This design was run with modified .lib files in place of the original ASAP7 PDK's. Gate delays, capacitances and power were changed (see the excerpt below), so these are not the results of the original ASAP7. The PDK's .lef, .gds and wire RC files are unchanged.

`src/rtl/delta_dram_read_arbiter.sv`:
```
// delta_dram_read_arbiter: round-robin owner of the single DRAM read port shared by NUM_REQ loaders.
// Define DELTA_DRAM_ARB_BURST_LOCK_EN to let an owner keep the port for BEATS_PER_LOCK beats.
module delta_dram_read_arbiter #(
  parameter int NUM_REQ = 3,
  parameter int ADDR_W = 32,
  parameter int DATA_W = 32,
  parameter int BEATS_PER_LOCK = 4,
  localparam int ID_W = (NUM_REQ > 1) ? $clog2(NUM_REQ) : 1
) (
  input  logic                      clock,
  input  logic                      reset,
  input  logic [NUM_REQ-1:0]        req_read,
  input  logic [NUM_REQ*ADDR_W-1:0] req_address,
  output logic [DATA_W-1:0]         req_read_data,
  output logic [NUM_REQ-1:0]        req_data_ready,
  output logic                      DRAM_Read,
  output logic [ADDR_W-1:0]         DRAM_Address,
  input  logic [DATA_W-1:0]         DRAM_ReadData,
  input  logic                      DRAM_DataReady,
  output logic [ID_W-1:0]           grant_id,
  output logic                      busy
);
`ifdef DELTA_DRAM_ARB_BURST_LOCK_EN
  typedef enum logic [1:0] {IDLE, BUSY, HOLD} state_t;
  localparam int BC_W = $clog2(BEATS_PER_LOCK) + 1;
  logic [BC_W-1:0] beat_q, beat_d;
  logic hold_q, hold_d;
`else
  typedef enum logic [0:0] {IDLE, BUSY} state_t;
`endif
  if (NUM_REQ < 2 || BEATS_PER_LOCK < 1) begin : g_bad_cfg
    $error("delta_dram_read_arbiter: NUM_REQ must be >= 2 and BEATS_PER_LOCK >= 1");
  end
  state_t state_q, state_d;
  logic [ID_W-1:0] owner_q, owner_d, last_q, last_d;
  logic [ID_W-1:0] pick, pick_hi, pick_lo;
  logic hit_hi, hit_lo;
  logic read_q, read_d;
  logic [ADDR_W-1:0] addr_q, addr_d, src_addr;
  logic [ADDR_W-1:0] addr_arr [NUM_REQ];
  logic [NUM_REQ-1:0] own_oh;
  for (genvar g = 0; g < NUM_REQ; g++) begin : g_addr
    assign addr_arr[g] = req_address[g*ADDR_W +: ADDR_W];
  end
  // Lowest requester above last_q wins; otherwise wrap to the lowest requester overall.
  always_comb begin
    pick_hi = '0;
    pick_lo = '0;
    hit_hi = 1'b0;
    hit_lo = 1'b0;
    for (int j = NUM_REQ - 1; j >= 0; j--) begin
      if (req_read[j]) begin
        pick_lo = ID_W'(j);
        hit_lo = 1'b1;
        if (ID_W'(j) > last_q) begin
          pick_hi = ID_W'(j);
          hit_hi = 1'b1;
        end
      end
    end
  end
  assign pick = hit_hi ? pick_hi : pick_lo;
  assign src_addr = addr_arr[(state_q == IDLE) ? pick : owner_q];
  assign own_oh = {{(NUM_REQ-1){1'b0}}, 1'b1} << owner_q;
  assign req_data_ready = (state_q == BUSY && DRAM_DataReady) ? own_oh : '0;
  assign req_read_data = DRAM_ReadData;
  assign DRAM_Read = read_q;
  assign DRAM_Address = addr_q;
  assign grant_id = owner_q;
  assign busy = state_q != IDLE;
  always_comb begin
    state_d = state_q;
    owner_d = owner_q;
    last_d = last_q;
    read_d = read_q;
    addr_d = addr_q;
`ifdef DELTA_DRAM_ARB_BURST_LOCK_EN
    beat_d = beat_q;
    hold_d = 1'b0;
`endif
    case (state_q)
      IDLE: if (hit_lo) begin
        state_d = BUSY;
        owner_d = pick;
        addr_d = src_addr;
        read_d = 1'b1;
      end
      BUSY: if (DRAM_DataReady) begin
        last_d = owner_q;
        read_d = 1'b0;
`ifdef DELTA_DRAM_ARB_BURST_LOCK_EN
        state_d = (int'(beat_q) + 1 < BEATS_PER_LOCK) ? HOLD : IDLE;
        beat_d = (int'(beat_q) + 1 < BEATS_PER_LOCK) ? beat_q : '0;
`else
        state_d = IDLE;
`endif
      end
`ifdef DELTA_DRAM_ARB_BURST_LOCK_EN
      // Two-cycle window bridges the loader's index-update gap between beats.
      HOLD: if (|(req_read & own_oh)) begin
        state_d = BUSY;
        addr_d = src_addr;
        read_d = 1'b1;
        beat_d = beat_q + BC_W'(1);
      end else if (hold_q) begin
        state_d = IDLE;
        beat_d = '0;
      end else begin
        hold_d = 1'b1;
      end
`endif
      default: state_d = IDLE;
    endcase
  end
  always_ff @(posedge clock) begin
    if (reset) begin
      state_q <= IDLE;
      owner_q <= '0;
      last_q <= ID_W'(NUM_REQ - 1);
      read_q <= 1'b0;
      addr_q <= '0;
`ifdef DELTA_DRAM_ARB_BURST_LOCK_EN
      beat_q <= '0;
      hold_q <= 1'b0;
`endif
    end else begin
      state_q <= state_d;
      owner_q <= owner_d;
      last_q <= last_d;
      read_q <= read_d;
      addr_q <= addr_d;
`ifdef DELTA_DRAM_ARB_BURST_LOCK_EN
      beat_q <= beat_d;
      hold_q <= hold_d;
`endif
    end
  end
endmodule

```
`config.mk`:
```
export PLATFORM = asap7
export DESIGN_NAME = delta_dram_read_arbiter
export DESIGN_NICKNAME = d
export VERILOG_FILES = /design/src/rtl/delta_dram_read_arbiter.sv
export SDC_FILE = /design/constraint.sdc
export NUM_CORES = 1
export LEC_CHECK = 0
export BC_NLDM_LIB_FILES = /design/modified/asap7sc7p5t_AO_RVT_FF_nldm_211120.lib /design/modified/asap7sc7p5t_INVBUF_RVT_FF_nldm_220122.lib /design/modified/asap7sc7p5t_OA_RVT_FF_nldm_211120.lib /design/modified/asap7sc7p5t_SIMPLE_RVT_FF_nldm_211120.lib /design/modified/asap7sc7p5t_SEQ_RVT_FF_nldm_220123.lib
export BUFFER_PORTS_ARGS = -buffer_cell BUFx4_ASAP7_75t_R
export CAP_MARGIN = 0
export CORE_MARGIN = 1.2
export CORE_UTILIZATION = 48
export CORNER = BC
export DETAILED_ROUTE_END_ITERATION = 16
export PLACE_DENSITY = 0.9
export SYNTH_ARGS = -nofsm -noshare
export SYNTH_HDL_FRONTEND = slang
export SYNTH_SLANG_ARGS = --single-unit
```
`constraint.sdc`:
```
# times in ps, capacitances in fF
create_clock -name clock -period 500 [get_ports clock]
set_input_delay 50 -clock clock [delete_from_list [all_inputs] [get_ports clock]]
set_output_delay 50 -clock clock [all_outputs]
set_load 0.5 [all_outputs]
```
`asap7_excerpts/config.mk`:
```
# Excerpt of asap7/config.mk
# The design's config.mk overrides what is set with ?=.
export DONT_USE_CELLS          = *x1p*_ASAP7* *xp*_ASAP7*
export DONT_USE_CELLS          += SDF* ICG*
export IO_PLACER_H             ?= M4
export IO_PLACER_V             ?= M5
export MIN_ROUTING_LAYER       ?= M2
export MIN_CLK_ROUTING_LAYER   ?= M4
export MAX_ROUTING_LAYER       ?= M7
```
`asap7_excerpts/tech.lef`:
```
# Excerpt of asap7/lef/asap7_tech_1x_201209.lef
LAYER M2
  TYPE ROUTING ;
  DIRECTION HORIZONTAL ;
  WIDTH 0.018 ;
  PITCH 0.045 0.036 ;
END M2
LAYER M3
  TYPE ROUTING ;
  DIRECTION VERTICAL ;
  PITCH 0.036 ;
  WIDTH 0.018 ;
END M3
LAYER M4
  TYPE ROUTING ;
  DIRECTION HORIZONTAL ;
  PITCH 0.048 ;
  WIDTH 0.024 ;
END M4
LAYER M5
  TYPE ROUTING ;
  DIRECTION VERTICAL ;
  PITCH 0.048 ;
  WIDTH 0.024 ;
END M5
LAYER M6
  TYPE ROUTING ;
  DIRECTION HORIZONTAL ;
  PITCH 0.064 ;
  WIDTH 0.032 ;
END M6
LAYER M7
  TYPE ROUTING ;
  DIRECTION VERTICAL ;
  PITCH 0.064 ;
  WIDTH 0.032 ;
  TYPE ROUTING ;
  DIRECTION VERTICAL ;
END M7
# Excerpt of asap7/lef/asap7sc7p5t_28_R_1x_220121a.lef
SITE asap7sc7p5t
  CLASS CORE ;
  SIZE 0.054 BY 0.270 ;
END asap7sc7p5t
```
`asap7_excerpts/setRC.tcl`:
```
# Excerpt of asap7/setRC.tcl
# kohm/um and fF/um, for estimates until the routed wires are extracted.
set_layer_rc -layer M2 -resistance 4.62311E-02 -capacitance 1.84542E-01
set_layer_rc -layer M3 -resistance 3.63251E-02 -capacitance 1.53955E-01
set_layer_rc -layer M4 -resistance 2.03083E-02 -capacitance 1.89434E-01
set_layer_rc -layer M5 -resistance 1.93005E-02 -capacitance 1.71593E-01
set_layer_rc -layer M6 -resistance 1.18619E-02 -capacitance 1.76146E-01
set_layer_rc -layer M7 -resistance 1.25311E-02 -capacitance 1.47030E-01
set_wire_rc -signal -resistance 3.23151E-02 -capacitance 1.73323E-01
set_wire_rc -clock -resistance 5.13971E-02 -capacitance 1.44549E-01
```
`asap7_excerpts/modified/cells.lib`:
```
/* modified .lib: these are not the original PDK's values */
/* An excerpt, not the whole library; the values are the modified ones that the flow read. It holds,
   for a selection of cell families, the type with the most instances after synthesis (run 1). It
   also covers part of the worst setup path after synthesis (run 1). Some of that path's arcs have
   their delay table, with only the index points near the path's slews and loads. Of an arc's
   conditions, only those that set its delay on the path are kept. Further tables are examples, with
   their first few index points only. Units and nominal conditions, the same in each file, are given
   once. Other cells, attributes and tables are omitted. */
/* /design/modified/asap7sc7p5t_AO_RVT_FF_nldm_211120.lib (modified) */
library (asap7sc7p5t_AO_RVT_FF_nldm_211120) {
  delay_model : table_lookup;
  capacitive_load_unit (1,ff);
  leakage_power_unit : "1pW";
  time_unit : "1ps";
  voltage_unit : "1V";
  nom_voltage : 0.77;
  lu_table_template (delay_template_7x7_x1) {
    variable_1 : input_net_transition;
    variable_2 : total_output_net_capacitance;
  }
  power_lut_template (power_template_7x7_x1) {
    variable_1 : input_transition_time;
    variable_2 : total_output_net_capacitance;
  }
  cell (AO21x1_ASAP7_75t_R) {
    area : 0.08748;
    pin (Y) {
      direction : output;
      function : "(A1 * A2) + (B)";
      timing () {
        related_pin : "A1";
        timing_sense : positive_unate;
        timing_type : combinational;
        cell_fall (delay_template_7x7_x1) {
          index_1 ("10, 20, 40");
          index_2 ("1.44, 2.88");
          values ( \
            "22.0567, 26.7158", \
            "25.6166, 30.2844", \
            "30.8538, 35.6556" \
          );
        }
      }
    }
    pin (A1) {
      direction : input;
      capacitance : 0.576607;
    }
    pin (A2) {
      direction : input;
      capacitance : 0.589781;
    }
    pin (B) {
      direction : input;
      capacitance : 0.590051;
    }
  }
  cell (AO221x1_ASAP7_75t_R) {
    area : 0.1458;
    pin (Y) {
      direction : output;
      function : "(A1 * A2) + (B1 * B2) + (C)";
      timing () {
        related_pin : "B2";
        timing_sense : positive_unate;
        timing_type : combinational;
        when : "(A1 * !A2 * B1 * !C)";
        cell_rise (delay_template_7x7_x1) {
          index_1 ("5, 10, 20");
          index_2 ("0.72, 1.44");
          values ( \
            "20.6383, 23.8418", \
            "21.72, 24.9165", \
            "23.8792, 27.0569" \
          );
        }
      }
    }
    pin (A1) {
      direction : input;
      capacitance : 0.48769;
    }
    pin (A2) {
      direction : input;
      capacitance : 0.455897;
    }
    pin (B1) {
      direction : input;
      capacitance : 0.530505;
    }
    pin (B2) {
      direction : input;
      capacitance : 0.499955;
    }
    pin (C) {
      direction : input;
      capacitance : 0.497003;
    }
  }
  cell (AO32x1_ASAP7_75t_R) {
    area : 0.11664;
    pin (Y) {
      direction : output;
      function : "(A1 * A2 * A3) + (B1 * B2)";
      timing () {
        related_pin : "A3";
        timing_sense : positive_unate;
        timing_type : combinational;
        when : "(A1 * A2 * B1 * !B2)";
        cell_fall (delay_template_7x7_x1) {
          index_1 ("10, 20");
          index_2 ("0.72, 1.44");
          values ( \
            "28.2725, 31.3178", \
            "31.2363, 34.2824" \
          );
        }
      }
    }
    pin (A1) {
      direction : input;
      capacitance : 0.517018;
    }
    pin (A2) {
      direction : input;
      capacitance : 0.436855;
    }
    pin (A3) {
      direction : input;
      capacitance : 0.481227;
    }
    pin (B1) {
      direction : input;
      capacitance : 0.451895;
    }
    pin (B2) {
      direction : input;
      capacitance : 0.412073;
    }
  }
  cell (AOI21x1_ASAP7_75t_R) {
    area : 0.11664;
    leakage_power () {
      value : 43.628;
    }
    pin (Y) {
      direction : output;
      function : "(!A1 * !B) + (!A2 * !B)";
      timing () {
        related_pin : "B";
        timing_sense : negative_unate;
        timing_type : combinational;
        when : "(A1 * !A2)";
        cell_fall (delay_template_7x7_x1) {
          index_1 ("10, 20");
          index_2 ("0.36, 0.72");
          values ( \
            "6.83555, 7.98103", \
            "8.52385, 10.0577" \
          );
        }
      }
      internal_power () {
        related_pin : "B";
        when : "(!A1 * !A2)";
        rise_power (power_template_7x7_x1) {
          index_1 ("5, 10, 20");
          index_2 ("0.36, 0.72");
          values ( \
            "0.318304, 0.32299", \
            "0.312947, 0.315547", \
            "0.317107, 0.318037" \
          );
        }
      }
    }
    pin (A1) {
      direction : input;
      capacitance : 1.153;
    }
    pin (A2) {
      direction : input;
      capacitance : 1.01349;
    }
    pin (B) {
      direction : input;
      capacitance : 1.15471;
    }
  }
}
/* /design/modified/asap7sc7p5t_INVBUF_RVT_FF_nldm_220122.lib (modified) */
library (asap7sc7p5t_INVBUF_RVT_FF_nldm_211120) {
  lu_table_template (delay_template_7x7_x1) {
    variable_1 : input_net_transition;
    variable_2 : total_output_net_capacitance;
  }
  cell (BUFx2_ASAP7_75t_R) {
    area : 0.0729;
    leakage_power () {
      value : 62.6246;
    }
    pin (Y) {
      direction : output;
      function : "A";
    }
    pin (A) {
      direction : input;
      capacitance : 0.461634;
    }
  }
  cell (BUFx6f_ASAP7_75t_R) {
    area : 0.1458;
    pin (Y) {
      direction : output;
      function : "A";
      timing () {
        related_pin : "A";
        timing_sense : positive_unate;
        timing_type : combinational;
        cell_fall (delay_template_7x7_x1) {
          index_1 ("10, 20, 40");
          index_2 ("2.88, 5.76, 11.52");
          values ( \
            "12.8305, 14.3847, 17.0352", \
            "15.783, 17.3613, 19.9632", \
            "20.0205, 21.6864, 24.409" \
          );
        }
      }
    }
    pin (A) {
      direction : input;
      capacitance : 1.06653;
    }
  }
  cell (INVx1_ASAP7_75t_R) {
    area : 0.04374;
    leakage_power () {
      value : 26.7453;
    }
    pin (Y) {
      direction : output;
      function : "!A";
      timing () {
        related_pin : "A";
        timing_sense : negative_unate;
        timing_type : combinational;
        cell_rise (delay_template_7x7_x1) {
          index_1 ("5, 10");
          index_2 ("0.72, 1.44");
          values ( \
            "5.66287, 7.81609", \
            "7.27438, 9.64965" \
          );
        }
      }
    }
    pin (A) {
      direction : input;
      capacitance : 0.663205;
    }
  }
}
/* /design/modified/asap7sc7p5t_OA_RVT_FF_nldm_211120.lib (modified) */
library (asap7sc7p5t_OA_RVT_FF_nldm_211120) {
  lu_table_template (delay_template_7x7_x1) {
    variable_1 : input_net_transition;
    variable_2 : total_output_net_capacitance;
  }
  power_lut_template (power_template_7x7_x1) {
    variable_1 : input_transition_time;
    variable_2 : total_output_net_capacitance;
  }
  cell (OAI21x1_ASAP7_75t_R) {
    area : 0.11664;
    leakage_power () {
      value : 87.9116;
    }
    pin (Y) {
      direction : output;
      function : "(!A1 * !A2) + (!B)";
      timing () {
        related_pin : "A1";
        timing_sense : negative_unate;
        timing_type : combinational;
        cell_rise (delay_template_7x7_x1) {
          index_1 ("5, 10");
          index_2 ("0.72, 1.44");
          values ( \
            "7.24289, 9.06304", \
            "8.67304, 10.4646" \
          );
        }
      }
      internal_power () {
        related_pin : "B";
        when : "(!A1 * A2)";
        rise_power (power_template_7x7_x1) {
          index_1 ("5, 10");
          index_2 ("0.72, 1.44");
          values ( \
            "0.358665, 0.3656", \
            "0.350356, 0.354541" \
          );
        }
      }
    }
    pin (A1) {
      direction : input;
      capacitance : 0.904623;
    }
    pin (A2) {
      direction : input;
      capacitance : 0.787612;
    }
    pin (B) {
      direction : input;
      capacitance : 1.00659;
    }
  }
}
/* /design/modified/asap7sc7p5t_SIMPLE_RVT_FF_nldm_211120.lib (modified) */
library (asap7sc7p5t_SIMPLE_RVT_FF_nldm_250407) {
  lu_table_template (delay_template_7x7) {
    variable_1 : input_net_transition;
    variable_2 : total_output_net_capacitance;
  }
  cell (AND3x1_ASAP7_75t_R) {
    area : 0.08748;
    cell_leakage_power : 55.4548;
    leakage_power () {
      value : 55.4548;
    }
    pin (Y) {
      direction : output;
      function : "(A * B * C)";
      timing () {
        related_pin : "A";
        timing_sense : positive_unate;
        timing_type : combinational;
        cell_rise (delay_template_7x7) {
          index_1 ("5, 10");
          index_2 ("0.72, 1.44");
          values ( \
            "12.6672, 14.7259", \
            "13.677, 15.7243" \
          );
        }
      }
    }
    pin (A) {
      direction : input;
      capacitance : 0.483458;
    }
    pin (B) {
      direction : input;
      capacitance : 0.453211;
    }
    pin (C) {
      direction : input;
      capacitance : 0.477609;
    }
  }
  cell (NAND2x1_ASAP7_75t_R) {
    area : 0.08748;
    cell_leakage_power : 64.2601;
    leakage_power () {
      value : 64.2601;
    }
    pin (Y) {
      direction : output;
      function : "(!A) + (!B)";
      timing () {
        related_pin : "B";
        timing_sense : negative_unate;
        timing_type : combinational;
        cell_rise (delay_template_7x7) {
          index_1 ("5, 10");
          index_2 ("0.72, 1.44, 2.88");
          values ( \
            "7.03946, 9.39266, 13.8732", \
            "8.81837, 11.2055, 15.6959" \
          );
        }
      }
    }
    pin (A) {
      direction : input;
      capacitance : 0.820025;
    }
    pin (B) {
      direction : input;
      capacitance : 0.821218;
    }
  }
  cell (NOR2x1_ASAP7_75t_R) {
    area : 0.08748;
    cell_leakage_power : 23.3952;
    leakage_power () {
      value : 23.3952;
    }
    pin (Y) {
      direction : output;
      function : "(!A * !B)";
      timing () {
        related_pin : "A";
        timing_sense : negative_unate;
        timing_type : combinational;
        cell_rise (delay_template_7x7) {
          index_1 ("5, 10, 20");
          index_2 ("0.72, 1.44");
          values ( \
            "4.87375, 6.23068", \
            "5.74918, 7.14942", \
            "6.87701, 8.54648" \
          );
        }
      }
    }
    pin (A) {
      direction : input;
      capacitance : 0.860658;
    }
    pin (B) {
      direction : input;
      capacitance : 0.87231;
    }
  }
  cell (OR2x2_ASAP7_75t_R) {
    area : 0.08748;
    cell_leakage_power : 66.2154;
    leakage_power () {
      value : 66.2154;
    }
    pin (Y) {
      direction : output;
      function : "(A) + (B)";
      timing () {
        related_pin : "A";
        timing_sense : positive_unate;
        timing_type : combinational;
        cell_rise (delay_template_7x7) {
          index_1 ("5, 10");
          index_2 ("1.44, 2.88");
          values ( \
            "15.8549, 18.4693", \
            "17.5873, 20.1949" \
          );
        }
      }
    }
    pin (A) {
      direction : input;
      capacitance : 0.585601;
    }
    pin (B) {
      direction : input;
      capacitance : 0.583483;
    }
  }
}
/* /design/modified/asap7sc7p5t_SEQ_RVT_FF_nldm_220123.lib (modified) */
library (asap7sc7p5t_SEQ_RVT_FF_nldm_220123) {
  lu_table_template (delay_template_7x7) {
    variable_1 : input_net_transition;
    variable_2 : total_output_net_capacitance;
  }
  power_lut_template (passive_power_template_7x1) {
    variable_1 : input_transition_time;
  }
  cell (DFFHQNx1_ASAP7_75t_R) {
    area : 0.2916;
    leakage_power () {
      value : 138.642;
    }
    pin (QN) {
      direction : output;
      function : "IQN";
      timing () {
        related_pin : "CLK";
        timing_sense : non_unate;
        timing_type : rising_edge;
        cell_fall (delay_template_7x7) {
          index_1 ("5, 10, 20");
          index_2 ("1.44, 2.88");
          values ( \
            "44.3784, 51.5412", \
            "46.2732, 53.4378", \
            "49.641, 56.7981" \
          );
        }
      }
    }
    pin (CLK) {
      direction : input;
      capacitance : 0.52201;
      internal_power () {
        when : "(!D * !QN)";
        fall_power (passive_power_template_7x1) {
          index_1 ("5, 10, 20");
          values ( \
            "0.810231, 0.803691, 0.79787" \
          );
        }
      }
    }
    pin (D) {
      direction : input;
      capacitance : 0.62135;
    }
    ff (IQN,IQNN) {
      clocked_on : "CLK";
      next_state : "!D";
    }
  }
}
```
Results with the modified .lib:
After elaboration in Yosys (flattened, before gate mapping):

Index checks and enable logic that the tools add are counted.

* bits in registers: 38
* input bits: 134
* output and inout port bits: 71
* logic and storage cells: 43

* $lt $le $gt $ge: 3
* equal/unequal tests: 2
* shifts and indexed selects: 1
* muxes and demuxes: 26
* bitwise gates (word level): 2
* reduce and logical (&&, ||, !) cells: 4

Operators with widths (count)
* 32-bit binary-select mux with 2-bit select: 1
* 32-bit 2-to-1 mux: 2
* 2-bit 2-to-1 mux: 9
* 1-bit 2-to-1 mux: 11
* 2-bit AND reduction: 3
* 2-bit != test (second input constant): 2
* 1-bit one-hot mux with 2 select lines: 2
* 3-bit >= comparator (second input constant): 1
* 3-bit 2-to-1 mux: 1
* 2-bit inverter with 3-bit output: 1
* 1-bit by 2-bit << shifter with 3-bit output (first input constant): 1
* 1-bit by 2-bit > comparator with 1-bit output (first input constant): 1
* 2-bit > comparator (first input constant): 1
* 1-bit logical AND: 1
* 1-bit inverter: 1

Logic depth before layout (Yosys ltp):

Gate-level depths: netlist (run 1).

* depth after elaboration: 11
* mapped depth: 8
* gate-level depth less buffers: 5

Worst setup path before layout (run 1):

Ideal clock, no wire load.

* kind: register -> register
* from: register last_q[1]
* to: register addr_q[22] (netlist: DRAM_Address[22])
* setup time: 14.7 ps
* arrival: 179.7 ps
* required time: 485.3 ps
* path slack: 305.6 ps
* cell stages (with the launch flop): 8
* buffers on the path: 2
* period minus slack after synthesis: 194.4 ps
* cells stage by stage: DFFHQNx1 AO21x1 AO32x1 BUFx6f BUFx12f NAND2x1 AO221x1 AOI21x1

* longest elaborated chain between the ends: 11
* elaborated cells on any way between the ends: 16
* classes of those cells: order compare: 2; mux: 13; bitwise: 1

RTL lines
* start: declaration: RTL line 35 `logic [ID_W-1:0] owner_q, owner_d, last_q, last_d;`
* start signal: assignment: RTL line 119 `last_q <= ID_W'(NUM_REQ - 1);`
* start signal: assignment: RTL line 129 `last_q <= last_d;`
* 2-bit > comparator: RTL line 55 `if (ID_W'(j) > last_q) begin`
* 1-bit 2-to-1 mux / 2-bit 2-to-1 mux (equally long branches): RTL line 55
* 1-bit 2-to-1 mux / 2-bit 2-to-1 mux (equally long branches): RTL line 52 `if (req_read[j]) begin`
* 1-bit 2-to-1 mux / 2-bit 2-to-1 mux (equally long branches): RTL line 55
* 1-bit 2-to-1 mux / 2-bit 2-to-1 mux (equally long branches): RTL line 52
* 2-bit 2-to-1 mux *: RTL line 62 `assign pick = hit_hi ? pick_hi : pick_lo;`
* 2-bit 2-to-1 mux *: RTL line 63 `assign src_addr = addr_arr[(state_q == IDLE) ? pick : owner_q];`
* 2-bit inverter with 3-bit output *: RTL line 63
* 32-bit binary-select mux with 2-bit select *: RTL line 63
* 32-bit 2-to-1 mux * (2 in series): RTL line 63
* end signal: assignment: RTL line 131 `addr_q <= addr_d;`
* end: declaration: RTL line 39 `logic [ADDR_W-1:0] addr_q, addr_d, src_addr;`

Mark *: on every way between the ends. The rest lies on a longest branch, timed or not. The select of a mux whose other input is x is not followed.
A chain may end at the register's enable or synchronous reset.

Worst setup path in the final report (run 1):

* from: register state_q (netlist: busy)
* to: register addr_q[7] (netlist: DRAM_Address[7])

* longest elaborated chain between the ends: 5
* elaborated cells on any way between the ends: 7
* classes of those cells: mux: 4; bitwise: 2; reduce/logical: 1

RTL lines
* start: declaration: RTL line 34 `state_t state_q, state_d;`
* start signal: assignment: RTL line 127 `state_q <= state_d;`
* 2-bit 2-to-1 mux: RTL line 63
* 2-bit inverter with 3-bit output: RTL line 63
* 32-bit binary-select mux with 2-bit select: RTL line 63
* 32-bit 2-to-1 mux (2 in series): RTL line 63

Several ways; a longest one is shown, not always the timed one. The select of a mux whose other input is x is not followed.

Cells and area after synthesis (run 1), for the excerpt's cell types:

Instances and area
* BUFx2: count 46, area 3.353 um2
* INVx1: count 42, area 1.837 um2
* DFFHQNx1: count 38, area 11.081 um2
* NAND2x1: count 37, area 3.237 um2
* AOI21x1: count 36, area 4.199 um2
* OR2x2: count 32, area 2.799 um2
* AO221x1: count 31, area 4.520 um2
* OAI21x1: count 31, area 3.616 um2
* AO21x1: count 5, area 0.437 um2
* AND3x1: count 4, area 0.350 um2
* NOR2x1: count 3, area 0.262 um2
* BUFx6f: count 2, area 0.292 um2
* AO32x1: count 2, area 0.233 um2
* types not in the excerpt (7): count 19, area 2.449 um2
* total: count 328, area 38.666 um2

Slew, load and delay along the worst setup path after synthesis (run 1):

Ideal clock, no wire load.

* kind: register -> register
* launch clock arrival: 0.0 ps

Arc by arc
* DFFHQNx1: pins CLK -> QN, edges rise -> fall, slew at the input 0.0 ps, fanout 4, load 2.46 fF, arc delay 47.6 ps
* AO21x1: pins A1 -> Y, edges fall -> fall, slew at the input 28.0 ps, fanout 3, load 1.96 fF, arc delay 29.4 ps
* AO32x1: pins A3 -> Y, edges fall -> fall, slew at the input 16.5 ps, fanout 1, load 1.06 fF, arc delay 31.6 ps
* BUFx6f: pins A -> Y, edges fall -> fall, slew at the input 12.8 ps, fanout 9, load 10.41 fF, arc delay 17.3 ps
* BUFx12f: pins A -> Y, edges fall -> fall, slew at the input 11.8 ps, fanout 10, load 8.21 fF, arc delay 14.5 ps
* NAND2x1: pins B -> Y, edges fall -> rise, slew at the input 7.5 ps, fanout 1, load 0.50 fF, arc delay 7.2 ps
* AO221x1: pins B2 -> Y, edges rise -> rise, slew at the input 8.2 ps, fanout 1, load 1.15 fF, arc delay 23.3 ps
* AOI21x1: pins B -> Y, edges rise -> fall, slew at the input 15.5 ps, fanout 1, load 0.62 fF, arc delay 8.7 ps

* arrival: 179.7 ps
* required time: 485.3 ps
* path slack: 305.6 ps

Results with the modified .lib:
==> flow_metrics.env, run 1 <==
export IMPL_status="finished clean"
export IMPL_layout_cells_non_filler=483
export IMPL_drt_iter0_markers=115
export IMPL_top_layer="M6"
export IMPL_cp_cell_sequence="NAND2x1 -> AO32x2 -> OR2x2 -> OAI21x1 -> AOI21x1"
export IMPL_worstSetupPathType="reg2reg"
export IMPL_gp_congestion=0.5354
export IMPL_finalSetupTns_ps=0
export IMPL_cap_violations=0
export IMPL_area_growth_pct=31.07
export IMPL_fin_crit_sh_pct=62.18
export IMPL_routed_wl_um=949
export IMPL_wl_m2_um=321
export IMPL_dpl_instance_area_um2=50.14
export IMPL_overflow=0
export IMPL_grt_pass1_wl_um=1461
export IMPL_grt_start_max_net_pins=64
export IMPL_fill_cells=396
export IMPL_cp_data_arrival_time_ps=333
export IMPL_drv_slew=0
export IMPL_synthSimpleGateAreaFrac_pct=18.33
export IMPL_rsz0062_at_grt="no"
export IMPL_core_um2=76.98
export IMPL_hold_class="in2reg"
export IMPL_post_cts_resized=0
export IMPL_synth_comb_area_leader="compound AO/OA/AOI/OAI gates"
export IMPL_clk_latency_ps=36
export IMPL_cts_path_max_buffers=2
export IMPL_cp_slowest_cell="AO32x2"
export IMPL_synth_seq_cells=38
export IMPL_dp_hpwl_um=733.3
export IMPL_avgSynthCellArea_um2=0.1179
export IMPL_drive_gt1_share_pct=44.63
export IMPL_drcViolationCount=0
export IMPL_period_needed_ps=310.9
export IMPL_antenna_left=0
export IMPL_portBuffers=140
export IMPL_synth_adder_area_share_pct=0
export IMPL_placed_cells=476
export IMPL_fmax_mhz=3216
export IMPL_whs_ps=27.59
export IMPL_power_density_nw_per_um2=6726
export IMPL_layout_commonest_cell="BUFx4"
export IMPL_synthCells=328
export IMPL_finClkSkew_ps=3.218
export IMPL_seqCellArea_um2=11.08
export IMPL_wl_per_cell_um=1.965
export IMPL_die_x_um=11.38
export IMPL_first_global_vias=3185
export IMPL_syn_num_nets=462
export IMPL_viasPerCell=6.540
export IMPL_cts_num_sinks=38
export IMPL_stdcell_area_um2=50.68
export IMPL_cts_setup_buffers=0
export IMPL_multi_input_area_um2=20.72
export IMPL_ys_types=20
export IMPL_num_vias=3159
export IMPL_ir_worst_vdd_mv=1.801
export IMPL_start_util_pct=50.23
export IMPL_cp_required_ps=522
export IMPL_setup_viol=0
export IMPL_gr_usage_all_layers_pct=8.897
export IMPL_cp_start_kind="flip-flop"
export IMPL_path_clk_slew_ps=25
export IMPL_die_h_um=11.38
export IMPL_wl_m3_um=376
export IMPL_synth_xor_xnor_area_share_pct=0
export IMPL_synth_seq_area_share_pct=28.66
export IMPL_cts_hold_buf=0
export IMPL_diodes=0
export IMPL_cp_max_fo=63
export IMPL_final_cell_mix="BUFx4, INVx1, DFFHQNx1, NAND2x1, AOI21x1"
export IMPL_end_kind="flip-flop"
export IMPL_max_stage_delay_ps=109
export IMPL_routed_wl_m4_um=163
export IMPL_synth_warnings=1
export IMPL_nets=553
export IMPL_synth_compound_area_share_pct=35.22
export IMPL_cts_tree="built"
export IMPL_drt_pass1_iterations=3
export IMPL_htree_num_levels=2
export IMPL_die_area_um2=129.4
export IMPL_max_slew_margin_pct=26.92
export IMPL_netlist_area_um2=38.67
export IMPL_numCtsBuffers=5
export IMPL_hold_viol=0
export IMPL_rows=32
export IMPL_root_buffer="BUFx2"
export IMPL_tightest_slew_ps=233.8
export IMPL_power_leakage_nw=22.47
export IMPL_io_pins=205
critical path, delay by kind of cell (launching register included):
| kind | cells | cell delay, ps |
|---|---|---|
| simple gates | 2 | 67 |
| compound gates | 3 | 129 |
| flops | 1 | 71 |
layer usage:
layer / global-route usage, % / vias to the layer above
M1: - / 1250
M6: 0.2020 / 0
M3: 15.35 / 252
M7: 0 / -
M4: 6.349 / 112
M5: 4.504 / 8
M2: 17.87 / 1537
metrics by stage:
step                worst slack, ps  total power [W]  util (%)
global placement              208.6        0.0002876     64.79
finish                        189.1        0.0003409     65.83
floorplan                     305.6        0.0002431         -
CTS                           200.0        0.0003423     65.83
detailed placement            204.6        0.0002903     65.13
global route                  170.1        0.0003523     65.83
synthesized netlist by cell type (all sizes together):
cell,instances,share of area [%]
OAI21,31,9.4
AO21,5,1.1
BUF,58,13
AOI221,1,0.53
OR3,2,0.45
AOI21,36,11
AO221,31,12
NAND2,37,8.4
AO32,2,0.60
AOI211,1,0.45
AND2,3,0.68
DFFHQN,38,29
INV,42,4.8
OA211,2,0.60
AND3,4,0.90
NOR2,3,0.68
OR2,32,7.2
where the power goes:
group,internal (W),total (W),switching [W]
Combinational,0.0000770,0.000131,0.0000538
Clock,0.0000200,0.0000559,0.0000359
Sequential,0.000146,0.000154,0.00000819
Total,0.000243,0.000341,0.0000979
state kept, by name, summed over array words and instances, names as in the netlist:
| register | count |
|---|---|
| busy | 1 |
| DRAM_Address | 32 |
| DRAM_Read | 1 |
| last_q | 2 |
| grant_id | 2 |
final timing paths:
check                                             from                            end  slack [ps]  cells past startpoint
worst max-delay path                   busy$_SDFF_PP0_   DRAM_Address[7]$_SDFFE_PP0P_         189                      5
worst min-delay path                   req_address[14]  DRAM_Address[14]$_SDFFE_PP0P_          28                      3
worst max register to register         busy$_SDFF_PP0_   DRAM_Address[7]$_SDFFE_PP0P_         189                      5
worst min register to register  DRAM_Read$_SDFFE_PP0P_         DRAM_Read$_SDFFE_PP0P_          46                      1
layout make-up:
cell class	instances	share of cell area, %
inverters	42	3.625
multi-input cells	190	40.88
repair buffers	142	28.88
well taps	64	3.682
flip-flops and latches	38	21.86
clock buffers	7	1.064
logic make-up (layout without fill, tap and decap cells):
logic type             after synthesis  count (layout)
AOI/OAI and AO/OA                  109             109
and+or+nand+nor                     81              81
DFF                                 38              38
buffers and inverters              100             191
Note: power is estimated with default switching activity, not from simulation.
==> inputs of run 2 (changes only) <==
- CORE_UTILIZATION: 48 -> 44
- PLACE_DENSITY: 0.9 -> 0.83
- clock period: 500 -> 290 ps (I/O delays scaled with it)
Results with the modified .lib:
==> run 2 against run 1 <==
Worst hold slack got worse by 22 ps. First-iteration DRC count shrank 57%. Global-route usage fell by 0.62 points. Core utilization shrank 5.7 points. Non-clock buffer count grew 6. Clock power is 91% higher. Largest cell class unchanged. Highest routed layer unchanged.
==> flow_metrics.env, run 2 (synthesis gave the netlist of run 1 again) <==
export IMPL_status="finished clean"
export IMPL_worst_path_stages=6
export IMPL_ir_worst_vdd_mv=3.268
export IMPL_period_needed_ps=248.9
export IMPL_r2r_start="busy$_SDFF_PP0_"
export IMPL_cts_setup_buffers=0
export IMPL_p_sw_w=0.0001765
export IMPL_use_m3_pct=14.98
export IMPL_drt_pass1_iterations=4
export IMPL_wl_m3_um=404
export IMPL_grt_pass1_wl_um=1483
export IMPL_setup_viol=0
export IMPL_min_from="req_address[17]"
export IMPL_cp_slowest_cell="DFFHQNx1"
export IMPL_nets=559
export IMPL_max_slew_margin_pct=75.98
export IMPL_area_growth_pct=32.58
export IMPL_viasPerCell=6.500
export IMPL_clk_latency_ps=38
export IMPL_overflow=0
export IMPL_layout_commonest_cell="BUFx4"
export IMPL_grt_start_max_net_pins=37
export IMPL_wl_per_cell_um=1.915
export IMPL_pwr_share_clk_pct=18.0
export IMPL_cts_path_max_buffers=2
export IMPL_die_h_um=11.77
export IMPL_power_density_nw_per_um2=11600
export IMPL_hold_viol=0
export IMPL_routed_wl_um=946
export IMPL_power_leakage_nw=22.72
export IMPL_diodes=0
export IMPL_drive_gt1_share_pct=45.54
export IMPL_largest_reg_flops=32
export IMPL_cp_cell_sequence="NAND2x1 -> AO32x2 -> BUFx3 -> NAND2x1 -> AO221x1 -> AOI21x1"
export IMPL_busiest_layer="M2"
export IMPL_crit_start="busy$_SDFF_PP0_"
export IMPL_internal_power_w=0.0004184
export IMPL_grt_util_m4_pct=3.811
export IMPL_fin_ws_ps=41.05
export IMPL_crit_buf_inv=1
export IMPL_switching_share_pct=29.67
export IMPL_rows=34
export IMPL_grtUsagem2_pct=17.81
export IMPL_root_buffer="BUFx2"
export IMPL_antenna_left=0
export IMPL_tightest_slew_ps=76.86
export IMPL_cts_num_sinks=38
export IMPL_gr_usage_all_layers_pct=8.279
export IMPL_htree_num_levels=2
export IMPL_start_util_pct=45.35
export IMPL_portBuffers=140
export IMPL_die_area_um2=138.6
export IMPL_finClkSkew_ps=4.358
export IMPL_cap_violations=0
export IMPL_whs_ps=5.790
export IMPL_routed_wl_m4_um=114
export IMPL_cp_common_cell="NAND2x1"
export IMPL_finalSetupTns_ps=0
export IMPL_seq_power_share_pct=44.6
export IMPL_first_global_vias=3208
export IMPL_drt_iter0_markers=50
export IMPL_drv_slew=0
export IMPL_cts_hold_buf=0
export IMPL_numCtsBuffers=5
export IMPL_cp_max_fo=34
export IMPL_preCtsSetupSlack_ps=54.35
export IMPL_combPwrFrac_pct=37.4
export IMPL_gp_congestion=0.5128
export IMPL_rsz0062_at_grt="no"
export IMPL_crit_family="compound AO/OA/AOI/OAI gates"
export IMPL_post_cts_resized=0
export IMPL_cp_data_arrival_time_ps=271
export IMPL_end_kind="flip-flop"
export IMPL_fin_crit_sh_pct=85.84
export IMPL_fill_cells=483
export IMPL_core_um2=85.26
export IMPL_max_stage_delay_ps=73
export IMPL_hold_class="in2reg"
export IMPL_fmax_mhz=4017
export IMPL_seqCellArea_um2=11.08
export IMPL_drcViolationCount=0
export IMPL_worstSetupPathType="reg2reg"
export IMPL_io_pins=205
export IMPL_cp_required_ps=312
export IMPL_dp_hpwl_um=743.4
export IMPL_hold_depth=3
export IMPL_path_clk_slew_ps=28
export IMPL_wl_m2_um=337
export IMPL_final_cell_mix="BUFx4, INVx1, DFFHQNx1, NAND2x1, AOI21x1"
export IMPL_fin_util_pct=60.12
export IMPL_cp_start_kind="flip-flop"
export IMPL_multi_input_area_um2=20.72
export IMPL_die_x_um=11.77
export IMPL_r2r_cells=6
export IMPL_cts_tree="built"
export IMPL_num_vias=3211
==> run 2: changes by cell type in the layout (fill, tap and decap cells not counted), sizes merged <==
cell and delta:
INV +2, BUF +5
==> run 2: worst min-delay path: cells and delay by family <==
| kind | cells | cell delay (ps) |
|---|---|---|
| compound gates | 2 | 16 |
| buf+inv | 1 | 15 |
==> run 2: path summary, 6_finish.rpt <==
path	slack, ps	end
min reg2reg	48	DRAM_Read$_SDFFE_PP0P_
max reg2reg	41	DRAM_Address[1]$_SDFFE_PP0P_
min	6	DRAM_Address[17]$_SDFFE_PP0P_
max	41	DRAM_Address[1]$_SDFFE_PP0P_
==> run 2: metal layers <==
layer / share of wire, % / vias up
M7: 0 / -
M5: 9.2 / 14
M6: 0.21 / 0
M2: 36 / 1580
M4: 12 / 130
M1: - / 1263
M3: 43 / 224
==> run 2: layout make-up <==
type / instances / share of cell area [%]
multi-input cells: 190 / 40.42
repair buffers: 148 / 29.24
flip-flops and latches: 38 / 21.62
well taps: 68 / 3.868
inverters: 42 / 3.584
clock buffers: 6 / 0.9954
clock inverters: 2 / 0.2844
==> run 2: power groups by stage <==
stage	Sequential (W)	Clock, W	Combinational [W]
final	0.000265	0.000107	0.000222
after global routing	0.000267	0.000114	0.000234
after CTS	0.000265	0.000109	0.000225
after detailed placement	0.000274	0	0.000224
after global placement	0.000273	0	0.000222
after floorplan	0.000271	0	0.000148
==> run 2: per-stage QoR <==
step                std cells  power (W)  area, µm²
floorplan                 328  0.0004191      38.67
global placement          486  0.0004947      50.61
global route              494  0.0006151      51.26
finish                    494  0.0005949      51.26
CTS                       494  0.0005989      51.26
detailed placement        486  0.0004977      50.61
==> inputs of run 3 (changes only) <==
- CAP_MARGIN: 0 -> default
- CORE_UTILIZATION: 44 -> 40
- PLACE_DENSITY: 0.83 -> 0.8
- clock period: 290 -> 220 ps (I/O delays scaled with it)
Results with the modified .lib:
==> run 3 against run 2 <==
Core utilization shrank 2.0 points. Worst setup slack lost 33 ps. Clock power grew 20%. Sequential share of layout area shrank 0.97 points. Clock skew shrank 2.0 ps. Maximum frequency grew 18%. Sequential power grew 31%. Global-route usage shrank 0.33 points. Final area grew 4.7%. Power grew 32%. Register-to-register slack lost 33 ps. Final cell count grew 6.3%.
==> flow_metrics.env, run 3 (synthesis gave the netlist of run 1 again) <==
export IMPL_crit_start="last_q[1]$_SDFFE_PP1P_"
export IMPL_combPwrFrac_pct=39.3
export IMPL_grt_start_max_net_pins=37
export IMPL_nets=589
export IMPL_cts_tree="built"
export IMPL_cp_max_fo=29
export IMPL_ir_worst_vdd_mv=4.378
export IMPL_die_area_um2=149.6
export IMPL_diodes=0
export IMPL_finClkSkew_ps=2.384
export IMPL_drv_slew=0
export IMPL_status="finished clean"
export IMPL_layout_commonest_cell="BUFx4"
export IMPL_largest_reg_flops=32
export IMPL_end_kind="flip-flop"
export IMPL_dp_hpwl_um=755.9
export IMPL_cp_data_arrival_time_ps=233
export IMPL_hold_viol=0
export IMPL_die_x_um=12.23
export IMPL_first_global_vias=3366
export IMPL_drt_pass1_iterations=5
export IMPL_num_vias=3366
export IMPL_cts_path_max_buffers=2
export IMPL_preCtsSetupSlack_ps=10.67
export IMPL_seq_power_share_pct=44.4
export IMPL_rsz0062_at_grt="no"
export IMPL_crit_family="compound AO/OA/AOI/OAI gates"
export IMPL_cts_num_sinks=38
export IMPL_start_util_pct=41.86
export IMPL_r2r_start="last_q[1]$_SDFFE_PP1P_"
export IMPL_path_clk_slew_ps=24
export IMPL_antenna_left=0
export IMPL_p_sw_w=0.0002269
export IMPL_drt_iter0_markers=123
export IMPL_final_cell_mix="BUFx4, INVx1, DFFHQNx1, NAND2x1, AOI21x1"
export IMPL_period_needed_ps=211.7
export IMPL_viasPerCell=6.411
export IMPL_clk_latency_ps=35
export IMPL_routed_wl_um=990
export IMPL_power_leakage_nw=23.91
export IMPL_total_power_w=0.0007850
export IMPL_fin_ws_ps=8.296
export IMPL_numCtsBuffers=5
export IMPL_min_from="req_address[27]"
export IMPL_overflow=0
export IMPL_fmax_mhz=4724
export IMPL_cp_cell_sequence="AO21x1 -> AO32x2 -> BUFx6f -> NAND2x1 -> AO221x1 -> AOI21x1"
export IMPL_area_growth_pct=38.80
export IMPL_drcViolationCount=0
export IMPL_switching_share_pct=28.90
export IMPL_gr_usage_all_layers_pct=7.949
export IMPL_max_stage_delay_ps=59
export IMPL_internal_power_w=0.0005581
export IMPL_hold_class="in2reg"
export IMPL_root_buffer="BUFx2"
export IMPL_gp_congestion=0.5108
export IMPL_finalSetupTns_ps=0
export IMPL_cp_slowest_cell="DFFHQNx1"
export IMPL_wl_per_cell_um=1.886
export IMPL_cp_required_ps=241
export IMPL_worstSetupPathType="reg2reg"
export IMPL_io_pins=205
export IMPL_cp_start_kind="flip-flop"
export IMPL_rows=35
export IMPL_fin_crit_sh_pct=96.23
export IMPL_cap_violations=0
export IMPL_tightest_slew_ps=76.49
export IMPL_core_um2=92.36
export IMPL_htree_num_levels=2
export IMPL_grt_pass1_wl_um=1562
export IMPL_portBuffers=140
export IMPL_pwr_share_clk_pct=16.3
export IMPL_drive_gt1_share_pct=49.01
export IMPL_crit_buf_inv=1
export IMPL_max_slew_margin_pct=76.10
export IMPL_setup_viol=0
export IMPL_power_density_nw_per_um2=14630
export IMPL_die_h_um=12.23
[run 3: changes by cell type in the layout (fill, tap and decap cells not counted)]
cell    before  now
BUFx6f       1    4
INVx2        1    0
BUFx2        5   32
INVx4        1    0
BUFx3        8    9
[run 3: worst reg2reg max path, stage by stage (launching register included)]
cell	delay (ps)
DFFHQNx1	59
AO21x1	25
AO32x2	31
BUFx6f	19
NAND2x1	22
AO221x1	29
AOI21x1	13
[run 3: stage by stage]
step           util [%]  cells  hold slack, ps  area (µm²)
4_1_cts           57.38    516         0.05376       53.00
3_5_place_dp      55.30    490           42.20       51.07
5_1_grt           58.11    525         0.02408       53.67
6_report          58.11    525           1.406       53.67
3_3_place_gp      55.30    490           41.83       51.07
2_1_floorplan         -    328           24.70       38.67
[run 3: cell type report]
type	instances	area [µm²]
Clock buffer	7	0.5395
Fill cell	496	38.70
Inverter	42	1.837
Multi-Input combinational cell	190	20.72
Sequential cell	38	11.08
Tap cell	70	2.041
Timing Repair Buffer	178	17.45
[run 3: path summary, 6_finish.rpt]
check	end	slack [ps]	cells after the start
worst min register to register	DRAM_Read$_SDFFE_PP0P_	47	1
worst max register to register	DRAM_Address[10]$_SDFFE_PP0P_	8	6
worst min-delay path	DRAM_Address[27]$_SDFFE_PP0P_	1	3
worst max-delay path	DRAM_Address[10]$_SDFFE_PP0P_	8	6
[run 3: what timing repair did]
item | 4_1_cts | 5_1_grt
setup endpoints to repair | 0 | 6
endpoints found under the hold margin | 19 | 8
gates resized for setup | 0 | 0
setup buffers | 0 | 1
hold buffers | 19 | 8
[run 3: power groups by stage]
| stage | logic [W] | registers, W | clock network [W] |
|---|---|---|---|
| floorplan | 0.000196 | 0.000357 | 0 |
| global placement | 0.000298 | 0.000359 | 0 |
| detailed placement | 0.000301 | 0.000360 | 0 |
| CTS | 0.000308 | 0.000349 | 0.000130 |
| global route | 0.000325 | 0.000351 | 0.000137 |
| finish | 0.000309 | 0.000348 | 0.000128 |
[run 3: routing by layer]
layer | wire, µm | track usage [%]
M2 | 366 | 17.31
M3 | 406 | 13.68
M4 | 132 | 4.231
M5 | 83 | 3.948
M6 | 2 | 0.3367
M7 | 0 | 0
